===== config.mk =====
export PLATFORM = ihp-sg13g2
export DESIGN_NAME = compressed_line_unpacker
export DESIGN_NICKNAME = d
export VERILOG_FILES = /design/src/rtl/compressed_line_unpacker.sv
export SDC_FILE = /design/constraint.sdc
export NUM_CORES = 1
export LEC_CHECK = 0
export BUFFER_PORTS_ARGS = -buffer_cell sg13g2_buf_2
export CAP_MARGIN = 20
export CORE_UTILIZATION = 40
export CTS_BUF_LIST = sg13g2_buf_4 sg13g2_buf_8
export DETAILED_ROUTE_END_ITERATION = 6
export PLACE_DENSITY = 0.58
export SLEW_MARGIN = 15
export SYNTH_ARGS = -nofsm -noshare
export SYNTH_HDL_FRONTEND = slang
export SYNTH_SLANG_ARGS = --single-unit
export TNS_END_PERCENT = 100

===== constraint.sdc =====
create_clock -name i_clk -period 6.04 [get_ports i_clk]
set_input_delay 0.604 -clock i_clk [delete_from_list [all_inputs] [get_ports i_clk]]
set_output_delay 0.604 -clock i_clk [all_outputs]
set_load 0.005 [all_outputs]

===== src/rtl/compressed_line_unpacker.sv =====
// Holds one packed compressed line and presents a left-aligned window at a running bit offset
// to the word decoder. It advances the offset by each returned codeword length and flags line done or error.
module compressed_line_unpacker #(
    parameter int CACHE_LINE     = 128,
    parameter int WORD_SIZE      = 64,
    parameter int WORDS_PER_LINE = 4
) (
    input  logic                  i_clk,
    input  logic                  i_reset,
    input  logic                  i_line_valid,
    output logic                  o_line_ready,
    input  logic [CACHE_LINE-1:0] i_line_data,
    input  logic [7:0]            i_line_bits,
    output logic [WORD_SIZE-1:0]  o_window,
    output logic                  o_window_valid,
    input  logic                  i_consume_valid,
    input  logic [6:0]            i_consume_len,
    output logic [7:0]            o_offset,
    output logic [2:0]            o_word_count,
    output logic                  o_done_flag,
    output logic                  o_error
);

    typedef enum logic [1:0] {
        S_IDLE,
        S_ACTIVE,
        S_DONE
    } state_t;

    localparam logic [8:0] LINE_MAX  = 9'(CACHE_LINE);
    localparam logic [6:0] LEN_MAX   = 7'(WORD_SIZE);
    localparam logic [2:0] WORDS_MAX = 3'(WORDS_PER_LINE);

    state_t                state;
    logic [CACHE_LINE-1:0] line_q;
    logic [7:0]            bits_q;

    logic                  bits_bad;
    logic                  len_bad;
    logic                  overrun;
    logic [8:0]            new_off;
    logic [2:0]            count_inc;
    logic [WORD_SIZE-1:0]  window_raw;

    // Zero-padding below the line makes bits read past its end come out as zero.
    assign window_raw = WORD_SIZE'(({line_q, {WORD_SIZE{1'b0}}} << o_offset) >> CACHE_LINE);
    assign o_window   = o_window_valid ? window_raw : '0;

    // The 9-bit sum keeps offset + length from wrapping before the overrun compare.
    assign new_off   = {1'b0, o_offset} + {2'b00, i_consume_len};
    assign count_inc = o_word_count + 3'd1;
    assign bits_bad  = (i_line_bits == 8'd0) || ({1'b0, i_line_bits} > LINE_MAX);
    assign len_bad   = (i_consume_len == 7'd0) || (i_consume_len > LEN_MAX);
    assign overrun   = new_off > {1'b0, bits_q};

    always_ff @(posedge i_clk or posedge i_reset) begin
        if (i_reset) begin
            state          <= S_IDLE;
            line_q         <= '0;
            bits_q         <= '0;
            o_offset       <= '0;
            o_word_count   <= '0;
            o_line_ready   <= 1'b1;
            o_window_valid <= 1'b0;
            o_done_flag    <= 1'b0;
            o_error        <= 1'b0;
        end else begin
            o_done_flag <= 1'b0;
            o_error     <= 1'b0;
            case (state)
                S_IDLE: begin
                    if (i_line_valid) begin
                        line_q       <= i_line_data;
                        bits_q       <= i_line_bits;
                        o_offset     <= '0;
                        o_word_count <= '0;
                        if (bits_bad) begin
                            o_error <= 1'b1;
                        end else begin
                            state          <= S_ACTIVE;
                            o_line_ready   <= 1'b0;
                            o_window_valid <= 1'b1;
                        end
                    end
                end
                S_ACTIVE: begin
                    if (i_consume_valid) begin
                        // A bad length or an overrun abandons the line, leaving offset and count as they were.
                        if (len_bad || overrun) begin
                            o_error        <= 1'b1;
                            state          <= S_IDLE;
                            o_line_ready   <= 1'b1;
                            o_window_valid <= 1'b0;
                        end else begin
                            o_offset     <= new_off[7:0];
                            o_word_count <= count_inc;
                            if (count_inc == WORDS_MAX) begin
                                state          <= S_DONE;
                                o_window_valid <= 1'b0;
                                o_done_flag    <= 1'b1;
                            end
                        end
                    end
                end
                S_DONE: begin
                    state        <= S_IDLE;
                    o_line_ready <= 1'b1;
                end
                default: begin
                    state          <= S_IDLE;
                    o_line_ready   <= 1'b1;
                    o_window_valid <= 1'b0;
                end
            endcase
        end
    end

endmodule


**Word-level counts from Yosys, hierarchy flattened**

Cells that the tools add are included.

- Flip-flop bits (word level): 153
- Bits in latches: 0
- Bits in writable memories: 0
- Bits in read-only memories: 0
- Output and inout port bits: 79
- Logic and storage cells: 72
- Memories kept: 0

- $add $sub $neg: 2
- Multipliers: 0
- Div/mod/pow operators: 0
- Magnitude comparators: 3
- Equality and inequality tests: 9
- Shift operators: 1
- Muxes and demuxes: 35
- Bitwise operators: 1
- Reduce and logical (&&, ||, !) cells: 12

Operator list:

| operator | count |
|---|---|
| left shift 192 x 8 -> 192 bit | 1 |
| 2-to-1 mux 64 bit | 1 |
| 2-to-1 mux 8 bit | 3 |
| 2-to-1 mux 1 bit | 17 |
| one-hot mux 8 bit (2 select lines) | 1 |
| AND reduction 4 bit | 3 |
| 2-to-1 mux 2 bit | 5 |
| inequality test 2 bit (second input constant) | 5 |
| adder 8 x 7 -> 9 bit | 1 |
| greater-than comparator 9 x 8 -> 1 bit | 1 |
| 2-to-1 mux 3 bit | 3 |
| greater-than comparator 8 bit (second input constant) | 1 |
| zero test 8 bit | 1 |
| greater-than comparator 7 bit (second input constant) | 1 |
| zero test 7 bit | 1 |
| one-hot mux 3 bit (2 select lines) | 1 |
| AND reduction 5 bit | 1 |
| one-hot mux 1 bit (2 select lines) | 2 |
| one-hot mux 2 bit (2 select lines) | 1 |
| adder 3 x 1 -> 3 bit (second input constant) | 1 |
| == test 3 bit (second input constant) | 1 |
| logical OR 1 bit | 3 |
| inequality test 3 bit (second input constant) | 1 |
| one-hot mux 1 bit (3 select lines) | 1 |
| other kinds (6) | 6 |

**Logic depth before layout (Yosys ltp)**

Gate-level depths: netlist of run 1.

- Depth in word-level cells: 6
- Mapped depth: 19
- Mapped depth without buffers: 12

**Worst setup path before layout of run 1**

No wires, ideal clock.

- Kind: in2reg
- From: input i_consume_len[0]
- To: register o_offset[6]
- Data arrival time: 2.472 ns
- Slack: 3.440 ns
- Stages on the path: 19
- Buffers on the path: 7
- Cell sequence: buf_8 > a22oi_1 > or2_1 > buf_8 > a221oi_1 > or2_1 > buf_4 > a221oi_1 > nand4_1 > a221oi_1 > buf_4 > a21oi_1 > o21ai_1 > buf_8 > a21oi_2 > buf_8 > or2_1 > buf_4 > o21ai_1

- Cells in the longest elaborated chain, start to end: 5
- Elaborated cells between the ends (all ways): 11
- Those cells by class: 1 x add/sub; 2 x order compare; 1 x eq/ne; 3 x mux; 4 x reduce/logical

RTL lines:

| item | line | RTL |
|---|---|---|
| start: declaration | 17 | `input logic [6:0] i_consume_len,` |
| adder 8 x 7 -> 9 bit (tied with other cells) | 50 | `assign new_off = {1'b0, o_offset} + {2'b00, i_consume_len};` |
| greater-than comparator 9 x 8 -> 1 bit or logical OR 1 bit (tied branches) | 54, 53 |  |
| logical OR 1 bit | 89 | `if (len_bad \|\| overrun) begin` |
| inequality test 2 bit (no source line) | -- |  |
| AND reduction 4 bit (no source line) | -- |  |
| end signal: assignment | 95 | `o_offset <= new_off[7:0];` |
| end: declaration | 18 | `output logic [7:0] o_offset,` |

Several ways; a longest one is shown, not always the timed one. The select of a mux whose other input is x is not followed.
A chain may end at the register's enable or synchronous reset.

**Worst setup path after layout of run 1**

- From: register o_offset[1]
- To: output o_window[44]

- Cells in the longest elaborated chain, start to end: 2

RTL lines:

| item | line | RTL |
|---|---|---|
| left shift 192 x 8 -> 192 bit | 46 | `assign window_raw = WORD_SIZE'(({line_q, {WORD_SIZE{1'b0}}} << o_offset) >> CACHE_LINE);` |
| 2-to-1 mux 64 bit | 47 | `assign o_window = o_window_valid ? window_raw : '0;` |
| end: declaration | 14 | `output logic [WORD_SIZE-1:0] o_window,` |

Every way passes these cells.

==> results of run 1 <==
-- routing by layer --
layer	wire (um)	share of wire [%]
Metal2	32900	46
Metal3	35600	50
Metal4	2390	3.4
Metal5	22	0.031
-- cell families after synthesis --
group,synth area share [%]
AOI/OAI and AO/OA,8.98
xor gates and xnor gates,0.816
buffers and inverters,6.14
DFF,28.1
muxes,46.4
and+or+nand+nor,9.50
-- cells in the mapped netlist, drive strengths merged --
master,instances
dfrbpq,153
a21oi,116
mux2,666
inv,19
nor2,146
a221oi,8
a22oi,61
or4,2
nor3,20
xnor2,11
buf,166
and3,2
or2,7
xor2,4
nor2b,25
and2,13
nand2,74
a21o,8
nand2b,11
mux4,8
nor4,3
o21ai,50
nand4,1
nand3,16
-- layout make-up --
type	instances	area [um2]
sequential	153	7500
clock inverter	7	38.1
timing repair buffer	427	3510
multi-input combinational	1252	17500
inverter	19	105
fill	3935	35400
clock buffer	49	1160
-- tightest hold or removal path, delay by kind of cell, from the launching register on --
family           cells  cell delay (ns)
flip-flops           1             0.19
AO/OA/AOI/OAI        1             0.04
AND/OR/NAND/NOR      1             0.04
-- registers in the layout, indices dropped and copies added (netlist names) --
| register | count |
|---|---|
| o_window_valid | 1 |
| state | 2 |
| o_done_flag | 1 |
| o_error | 1 |
| o_line_ready | 1 |
| o_word_count | 3 |
| o_offset | 8 |
| bits_q | 8 |
| line_q | 128 |
-- how the worst max path moves through the flow --
stage | from | cells after the start | end | slack, ns
floorplan | i_reset | 1 | bits_q[0] | 2.62
global placement | o_offset[1] | 18 | o_window[49] | 2.70
detailed placement | o_offset[1] | 16 | o_window[44] | 2.65
CTS | o_offset[1] | 18 | o_window[51] | 2.28
global route | o_offset[1] | 18 | o_window[51] | 2.03
finish | o_offset[1] | 16 | o_window[44] | 2.29
-- through the flow --
stage | std cells | hold slack, ns | util [%] | instance area (um2) | setup slack, ns
after CTS | 1907 | 0.301 | 45.7 | 29800 | 2.28
after global placement | 1851 | 0.285 | 43.9 | 28600 | 2.70
after detailed placement | 1851 | 0.291 | 43.9 | 28600 | 2.65
final | 1907 | 0.295 | 45.7 | 29800 | 2.29
after global routing | 1907 | 0.328 | 45.7 | 29800 | 2.03
after floorplan | 1590 | 0.273 | - | 26700 | 2.62
==> results.sh, run 1 <==
export IMPL_slew_headroom_pct=75.5
export IMPL_ant_nets=0
export IMPL_post_route_min_period_ns=3.75
export IMPL_rows=67
export IMPL_worstMarginPinSlew_ns=0.614
export IMPL_clkSlewWorstSetupHoldPaths_ns=0.03
export IMPL_crit_buf_inv=7
export IMPL_worstPathCellList="buf_1 > buf_1 > buf_1 > buf_1 > buf_1 > buf_1 > mux2_1 > mux2_1 > mux2_1 > mux2_1 > mux2_1 > nand2_1 > o21ai_1 > nand2_1 > a21oi_1 > buf_2"
export IMPL_syn_inst=1590
export IMPL_drc=0
export IMPL_hp_start="o_line_ready"
export IMPL_crit_arrival_ns=3.15
export IMPL_die_area_mm2=0.0860
export IMPL_cts_buffers=49
export IMPL_status="complete, but fails checks"
export IMPL_vias=13100
export IMPL_portBuffers=225
export IMPL_first_iter_violations=680
export IMPL_layout_common_cells="mux2_1 (666), buf_2 (225), buf_1 (202)"
export IMPL_coreArea_mm2=0.0653
export IMPL_dieHeight_um=293
export IMPL_worstSkewPairLatency_ns=0.31
export IMPL_grt_busiest_layer="Metal2"
export IMPL_n_antenna_cell=0
export IMPL_synth_top_area_share_pct=45.3
export IMPL_cpMostUsedCell="buf_1"
export IMPL_required_ns=5.44
export IMPL_hp_class="flop to flop"
export IMPL_hold_violations=0
export IMPL_metal4_usage_pct=0.0746
export IMPL_r2r_cells=14
export IMPL_fanout_violations=1
export IMPL_cp_max_fo=8
export IMPL_dieWidth_um=293
export IMPL_io_pins=226
export IMPL_ctsHoldBuffers=0
export IMPL_critPathSlowestCell="dfrbpq_1"
export IMPL_grt_pass1_vias=13900
export IMPL_grtUsageTotal_pct=10.6
export IMPL_synth_area_leaders="mux2_1 (45%), dfrbpq_1 (28%), nor2_1 (3.9%), a21oi_1 (3.9%), buf_1 (3.8%)"
export IMPL_place_congestion=0.575
export IMPL_r2r_start="o_offset[0]"
export IMPL_synth_area_mm2=0.0267
export IMPL_h_tree_depth=5
export IMPL_fin_worst_skew_ns=0.00838
export IMPL_clock_path_buffers=3
export IMPL_violations="fanout limit"
export IMPL_dp_hpwl_um=60200
export IMPL_path_class="flop to output pin"
export IMPL_fin_tns_setup_ns=0
export IMPL_drtPass1Iterations=5
export IMPL_area_growth_pct=11.9
export IMPL_grt_start_max_net_pins=17
export IMPL_cp_slowest_stage_delay_ns=0.24
export IMPL_endpoint_kind="output pin"
export IMPL_rr_endpoint="o_offset[0]"
export IMPL_hold_end="o_line_ready"
export IMPL_setup_viol=0
export IMPL_ys_seq_elements=153
export IMPL_start_util_pct=40.9
export IMPL_antenna_found_initial=0
export IMPL_cts_root_buf="buf_8"
export IMPL_wirelength_um=70900
export IMPL_drive_above_1_share_pct=14.6
export IMPL_worst_path_dominant_cell_family="buffers and inverters"
export IMPL_cp_start_kind="flop"
export IMPL_synth_seq_area_share_pct=28.1
export IMPL_grtUsagemetal3_pct=19.1
export IMPL_drv_cap=0
export IMPL_final_period_utilization_pct=62.1
export IMPL_nWellTaps=0
export IMPL_r2r_slack_ns=2.97
export IMPL_cts_resized=0
export IMPL_yosysWarnings=1
export IMPL_avgSynthCellArea_um2=16.8
export IMPL_cts_sinks=153
export IMPL_cts_tree="done"
export IMPL_grt_pass1_wl_um=103000
export IMPL_rsz0062_at_grt="false"
export IMPL_metal2_usage_pct=23.3
export IMPL_yosys_area_top_type="mux2_1"
export IMPL_min_path_cells=2
export IMPL_fin_nets=2049
export IMPL_fmax_mhz=266
export IMPL_slew_violations=0
export IMPL_layout_commonest_cell="mux2_1"
export IMPL_syn_nets=1737
export IMPL_wl_per_cell_um=37.2
export IMPL_postCtsSetupRepairBufs=0
export IMPL_synth_distinct_cells=32
export IMPL_overflow=0
export IMPL_viasPerCell=6.86
Power of run 1 is not shown: default switching activity piles up to over one toggle a cycle in this logic, so the estimate is an artifact.
==> inputs of run 2 (changes only) <==
PLACE_DENSITY = 0.6   (was 0.58)
clock period = 3.4 ns   (was 6.04 ns; I/O delays follow)
==> run 2 against run 1 <==
Net effect: sequential share of layout area fell by 0.053 points; the run still ends with fanout limit unresolved; wire length fell by 1.1%; die area did not move; cell count rose by 0.42%; clock skew barely moved; non-clock buffer count rose by 8.
==> results.sh, run 2 (synthesized netlist as in run 1, its figures left out) <==
export IMPL_drc=0
export IMPL_r2r_slack_ns=0.56
export IMPL_crit_arrival_ns=2.81
export IMPL_slew_violations=0
export IMPL_layout_common_cells="mux2_1 (666), buf_2 (228), buf_1 (207)"
export IMPL_antenna_found_initial=0
export IMPL_vias=13000
export IMPL_dp_cells=1859
export IMPL_worstPathCellList="buf_1 > buf_1 > buf_1 > buf_1 > mux2_1 > mux2_1 > mux2_1 > mux2_1 > mux2_1 > a22oi_1 > nor2_1 > a21oi_1 > nor2_1 > buf_2"
export IMPL_grt_start_max_net_pins=17
export IMPL_reg_top3="line_q: 128 flops, bits_q: 8 flops, o_offset: 8 flops"
export IMPL_largest_reg_flops=128
export IMPL_grt_pass1_vias=14000
export IMPL_stdcell_count=1915
export IMPL_grtUsageTotal_pct=10.5
export IMPL_place_congestion=0.574
export IMPL_cts_tree="done"
export IMPL_viasPerCell=6.77
export IMPL_violations="fanout limit"
export IMPL_area_growth_pct=12.1
export IMPL_cp_max_fo=8
export IMPL_overflow=0
export IMPL_fin_worst_skew_ns=0.00830
export IMPL_fmax_mhz=318
export IMPL_start_util_pct=40.9
export IMPL_hold_end="bits_q[3]"
export IMPL_cts_sinks=153
export IMPL_wl_metal3_um=35200
export IMPL_coreArea_mm2=0.0653
export IMPL_die_area_mm2=0.0860
export IMPL_clkSlewWorstSetupHoldPaths_ns=0.03
export IMPL_required_ns=3.06
export IMPL_fanout_violations=1
export IMPL_final_area_mm2=0.0299
export IMPL_hp_class="primary input to flop"
export IMPL_fin_tns_setup_ns=0
export IMPL_cts_buffers=49
export IMPL_worstMarginPinSlew_ns=0.648
export IMPL_fin_nets=2057
export IMPL_routedLengthmetal2_um=32600
export IMPL_wl_per_cell_um=36.6
export IMPL_min_path_cells=3
export IMPL_hp_start="i_line_bits[3]"
export IMPL_portBuffers=225
export IMPL_clock_path_buffers=3
export IMPL_top_layer="Metal5"
export IMPL_dp_hpwl_um=59700
export IMPL_cpMostUsedCell="mux2_1"
export IMPL_ctsHoldBuffers=0
export IMPL_r2r_cells=13
export IMPL_final_period_utilization_pct=92.5
export IMPL_h_tree_depth=5
export IMPL_slew_headroom_pct=74.2
export IMPL_io_pins=226
export IMPL_drtPass1Iterations=4
export IMPL_crit_buf_inv=5
export IMPL_metal4_length_um=2300
export IMPL_r2r_start="o_offset[2]"
export IMPL_critPathSlowestCell="buf_1"
export IMPL_n_antenna_cell=0
export IMPL_first_iter_violations=813
export IMPL_regMostFlops="line_q"
export IMPL_cts_root_buf="buf_8"
export IMPL_setup_viol=0
export IMPL_whs_ns=0.193
export IMPL_rows=67
export IMPL_status="complete, but fails checks"
export IMPL_dieWidth_um=293
export IMPL_cp_start_kind="flop"
export IMPL_worstSkewPairLatency_ns=0.31
export IMPL_rr_endpoint="o_offset[4]"
export IMPL_wirelength_um=70200
export IMPL_dieHeight_um=293
export IMPL_hold_violations=0
export IMPL_drv_cap=0
export IMPL_cp_slowest_stage_delay_ns=0.24
export IMPL_post_route_min_period_ns=3.15
export IMPL_ant_nets=0
export IMPL_postPlaceCellArea_mm2=0.0287
export IMPL_grt_pass1_wl_um=103000
export IMPL_rsz0062_at_grt="false"
export IMPL_nWellTaps=0
export IMPL_drive_above_1_share_pct=14.7
export IMPL_layout_commonest_cell="mux2_1"
export IMPL_worst_path_dominant_cell_family="buffers and inverters"
export IMPL_path_class="flop to output pin"
export IMPL_endpoint_kind="output pin"
==> run 2: changes by cell type in the layout (fill, tap and decap cells not counted), sizes merged <==
cell	change
buf	+8
==> run 2: metal layers <==
layer / GRT usage (%) / vias up
Metal1: - / 6484
Metal2: 22.9 / 6156
Metal3: 19.0 / 318
Metal4: 0.423 / 10
Metal5: 0 / -
==> run 2: how the worst max path moves through the flow <==
stage | slack, ns | startpoint | depth (start not counted) | endpoint
after floorplan | 0.25 | i_reset | 1 | bits_q[0]
after global placement | 0.59 | o_offset[1] | 15 | o_window[53]
after detailed placement | 0.54 | i_consume_len[1] | 14 | o_offset[4]
after CTS | 0.22 | o_offset[1] | 15 | o_window[53]
after global routing | 0.03 | o_offset[1] | 14 | o_window[15]
final | 0.25 | o_offset[1] | 14 | o_window[15]
==> run 2: timing repair <==
| action | CTS | global route |
|---|---|---|
| endpoints found under the setup margin | 0 | 2 |
| resized for setup | 0 | 2 |
| setup buffers | 0 | 0 |
==> run 2: cell type report <==
cell class | instances | area, um2
flip-flops and latches | 153 | 7500
fillers | 3933 | 35400
repair buffers | 435 | 3570
clock buffers | 49 | 1160
multi-input cells | 1252 | 17500
inverters | 19 | 105
clock inverters | 7 | 38.1
==> run 2: tightest hold or removal path: stages <==
cell	delay (ns)
buf_2	0.06
nand2_1	0.03
o21ai_1	0.04
==> run 2: stage by stage <==
stage / worst slack, ns / util, %
final: 0.254 / 45.8
after global routing: 0.0275 / 45.8
after CTS: 0.218 / 45.8
after detailed placement: 0.538 / 44.0
after global placement: 0.592 / 44.0
after floorplan: 0.246 / -
Power of run 2 is left out for the same reason.
==> inputs of run 3 (changes only) <==
PLACE_DENSITY = 0.58   (was 0.6)
clock period = 3.63 ns   (was 3.4 ns; I/O delays follow)
==> run 3 against run 2 <==
Net effect: the flow still finishes with violations (fanout limit); non-clock buffer count rose by 2; sequential cell count did not move; sequential share of layout area barely moved; die area did not move; critical path depth did not move; count of clock-buffer cells in the layout did not move; final area barely moved; clock skew rose by 0.0039 ns; core utilization barely moved; critical path type unchanged.
==> results.sh, run 3 (synthesized netlist as in run 1, its figures left out) <==
export IMPL_status="complete, but fails checks"
export IMPL_violations="fanout limit"
export IMPL_ant_nets=0
export IMPL_worstSkewPairLatency_ns=0.32
export IMPL_postCtsSetupRepairBufs=0
export IMPL_start_util_pct=40.9
export IMPL_largest_reg_flops=128
export IMPL_crit_arrival_ns=2.85
export IMPL_hp_class="primary input to flop"
export IMPL_h_tree_depth=5
export IMPL_cp_max_fo=8
export IMPL_reg_top3="line_q: 128 flops, bits_q: 8 flops, o_offset: 8 flops"
export IMPL_cts_tree="done"
export IMPL_drive_above_1_share_pct=14.7
export IMPL_wl_per_cell_um=36.4
export IMPL_clock_path_buffers=3
export IMPL_routedLengthmetal2_um=32800
export IMPL_drc=0
export IMPL_regMostFlops="line_q"
export IMPL_grt_pass1_vias=13900
export IMPL_fin_nets=2059
export IMPL_drtPass1Iterations=5
export IMPL_final_period_utilization_pct=88.5
export IMPL_viasPerCell=6.68
export IMPL_clkSlewWorstSetupHoldPaths_ns=0.03
export IMPL_hold_violations=0
export IMPL_fmax_mhz=311
export IMPL_layout_common_cells="mux2_1 (666), buf_2 (227), buf_1 (210)"
export IMPL_first_iter_violations=676
export IMPL_portBuffers=225
export IMPL_cts_root_buf="buf_8"
export IMPL_cp_start_kind="flop"
export IMPL_dieWidth_um=293
export IMPL_metal4_length_um=1920
export IMPL_worstMarginPinSlew_ns=0.577
export IMPL_slew_violations=0
export IMPL_cts_sinks=153
export IMPL_post_route_min_period_ns=3.21
export IMPL_overflow=0
export IMPL_io_pins=226
export IMPL_n_antenna_cell=0
export IMPL_setup_viol=0
export IMPL_ctsHoldBuffers=0
export IMPL_die_area_mm2=0.0860
export IMPL_antenna_found_initial=0
export IMPL_place_congestion=0.589
export IMPL_wl_metal3_um=35100
export IMPL_nWellTaps=0
export IMPL_slew_headroom_pct=77.0
export IMPL_layout_commonest_cell="mux2_1"
export IMPL_wirelength_um=69800
export IMPL_coreArea_mm2=0.0653
export IMPL_grt_pass1_wl_um=103000
export IMPL_grt_start_max_net_pins=17
export IMPL_fanout_violations=1
export IMPL_path_class="flop to output pin"
export IMPL_fin_worst_skew_ns=0.0122
export IMPL_rsz0062_at_grt="false"
export IMPL_cts_buffers=49
export IMPL_drv_cap=0
export IMPL_grtUsageTotal_pct=10.5
export IMPL_area_growth_pct=12.2
export IMPL_vias=12800
export IMPL_dp_hpwl_um=59300
export IMPL_cts_resized=0
export IMPL_dieHeight_um=293
export IMPL_required_ns=3.27
export IMPL_fin_tns_setup_ns=0
export IMPL_rows=67
export IMPL_endpoint_kind="output pin"
==> run 3: cell count changes in the layout (fill, tap and decap cells not counted) <==
| cell | delta |
|---|---|
| buf_2 | -1 |
| buf_1 | +3 |
==> run 3: worst paths after layout <==
check | to | from | depth (start not counted) | slack, ns
setup reg to reg | o_offset[5] | o_offset[1] | 13 | 0.75
min in group asynchronous | line_q[46] | i_reset | 3 | 0.60
hold / removal | line_q[1] | i_line_data[1] | 3 | 0.23
max in group asynchronous | o_word_count[2] | i_reset | 5 | 2.38
hold reg to reg | o_line_ready | o_line_ready | 2 | 0.30
setup / recovery | o_window[18] | o_offset[2] | 14 | 0.42
==> run 3: per-layer routing <==
layer	GRT usage (%)	vias to the layer above	part of all wire [%]
Metal5	0	-	0.021
Metal4	0.343	2	2.8
Metal3	19.2	242	50
Metal2	23.0	6060	47
Metal1	-	6504	-
==> run 3: cell type report <==
class,instances,area (um2)
fillers,3905,35400
multi-input cells,1252,17500
flip-flops and latches,153,7500
repair buffers,437,3580
clock buffers,49,1160
inverters,19,105
clock inverters,7,38.1
==> run 3: critical path, cell delays in order, from the launching register on <==
cell      delay (ns)
dfrbpq_1        0.18
buf_1           0.18
buf_1           0.25
buf_1           0.24
buf_1           0.20
buf_1           0.22
buf_1           0.24
mux2_1          0.19
mux2_1          0.15
mux2_1          0.12
nor2_1          0.03
a21oi_1         0.20
a22oi_1         0.15
nor2_1          0.09
buf_2           0.10
==> run 3: metrics by stage <==
step / instance area, um2 / worst slack (ns) / cells / util, % / hold WS (ns)
finish: 29900 / 0.416 / 1917 / 45.8 / 0.226
floorplan: 26700 / 0.453 / 1590 / - / 0.273
CTS: 29900 / 0.443 / 1917 / 45.8 / 0.193
detailed placement: 28700 / 0.780 / 1861 / 44.0 / 0.293
global placement: 28700 / 0.846 / 1861 / 44.0 / 0.285
global route: 29900 / 0.205 / 1917 / 45.8 / 0.157
Power of run 3 is left out for the same reason.
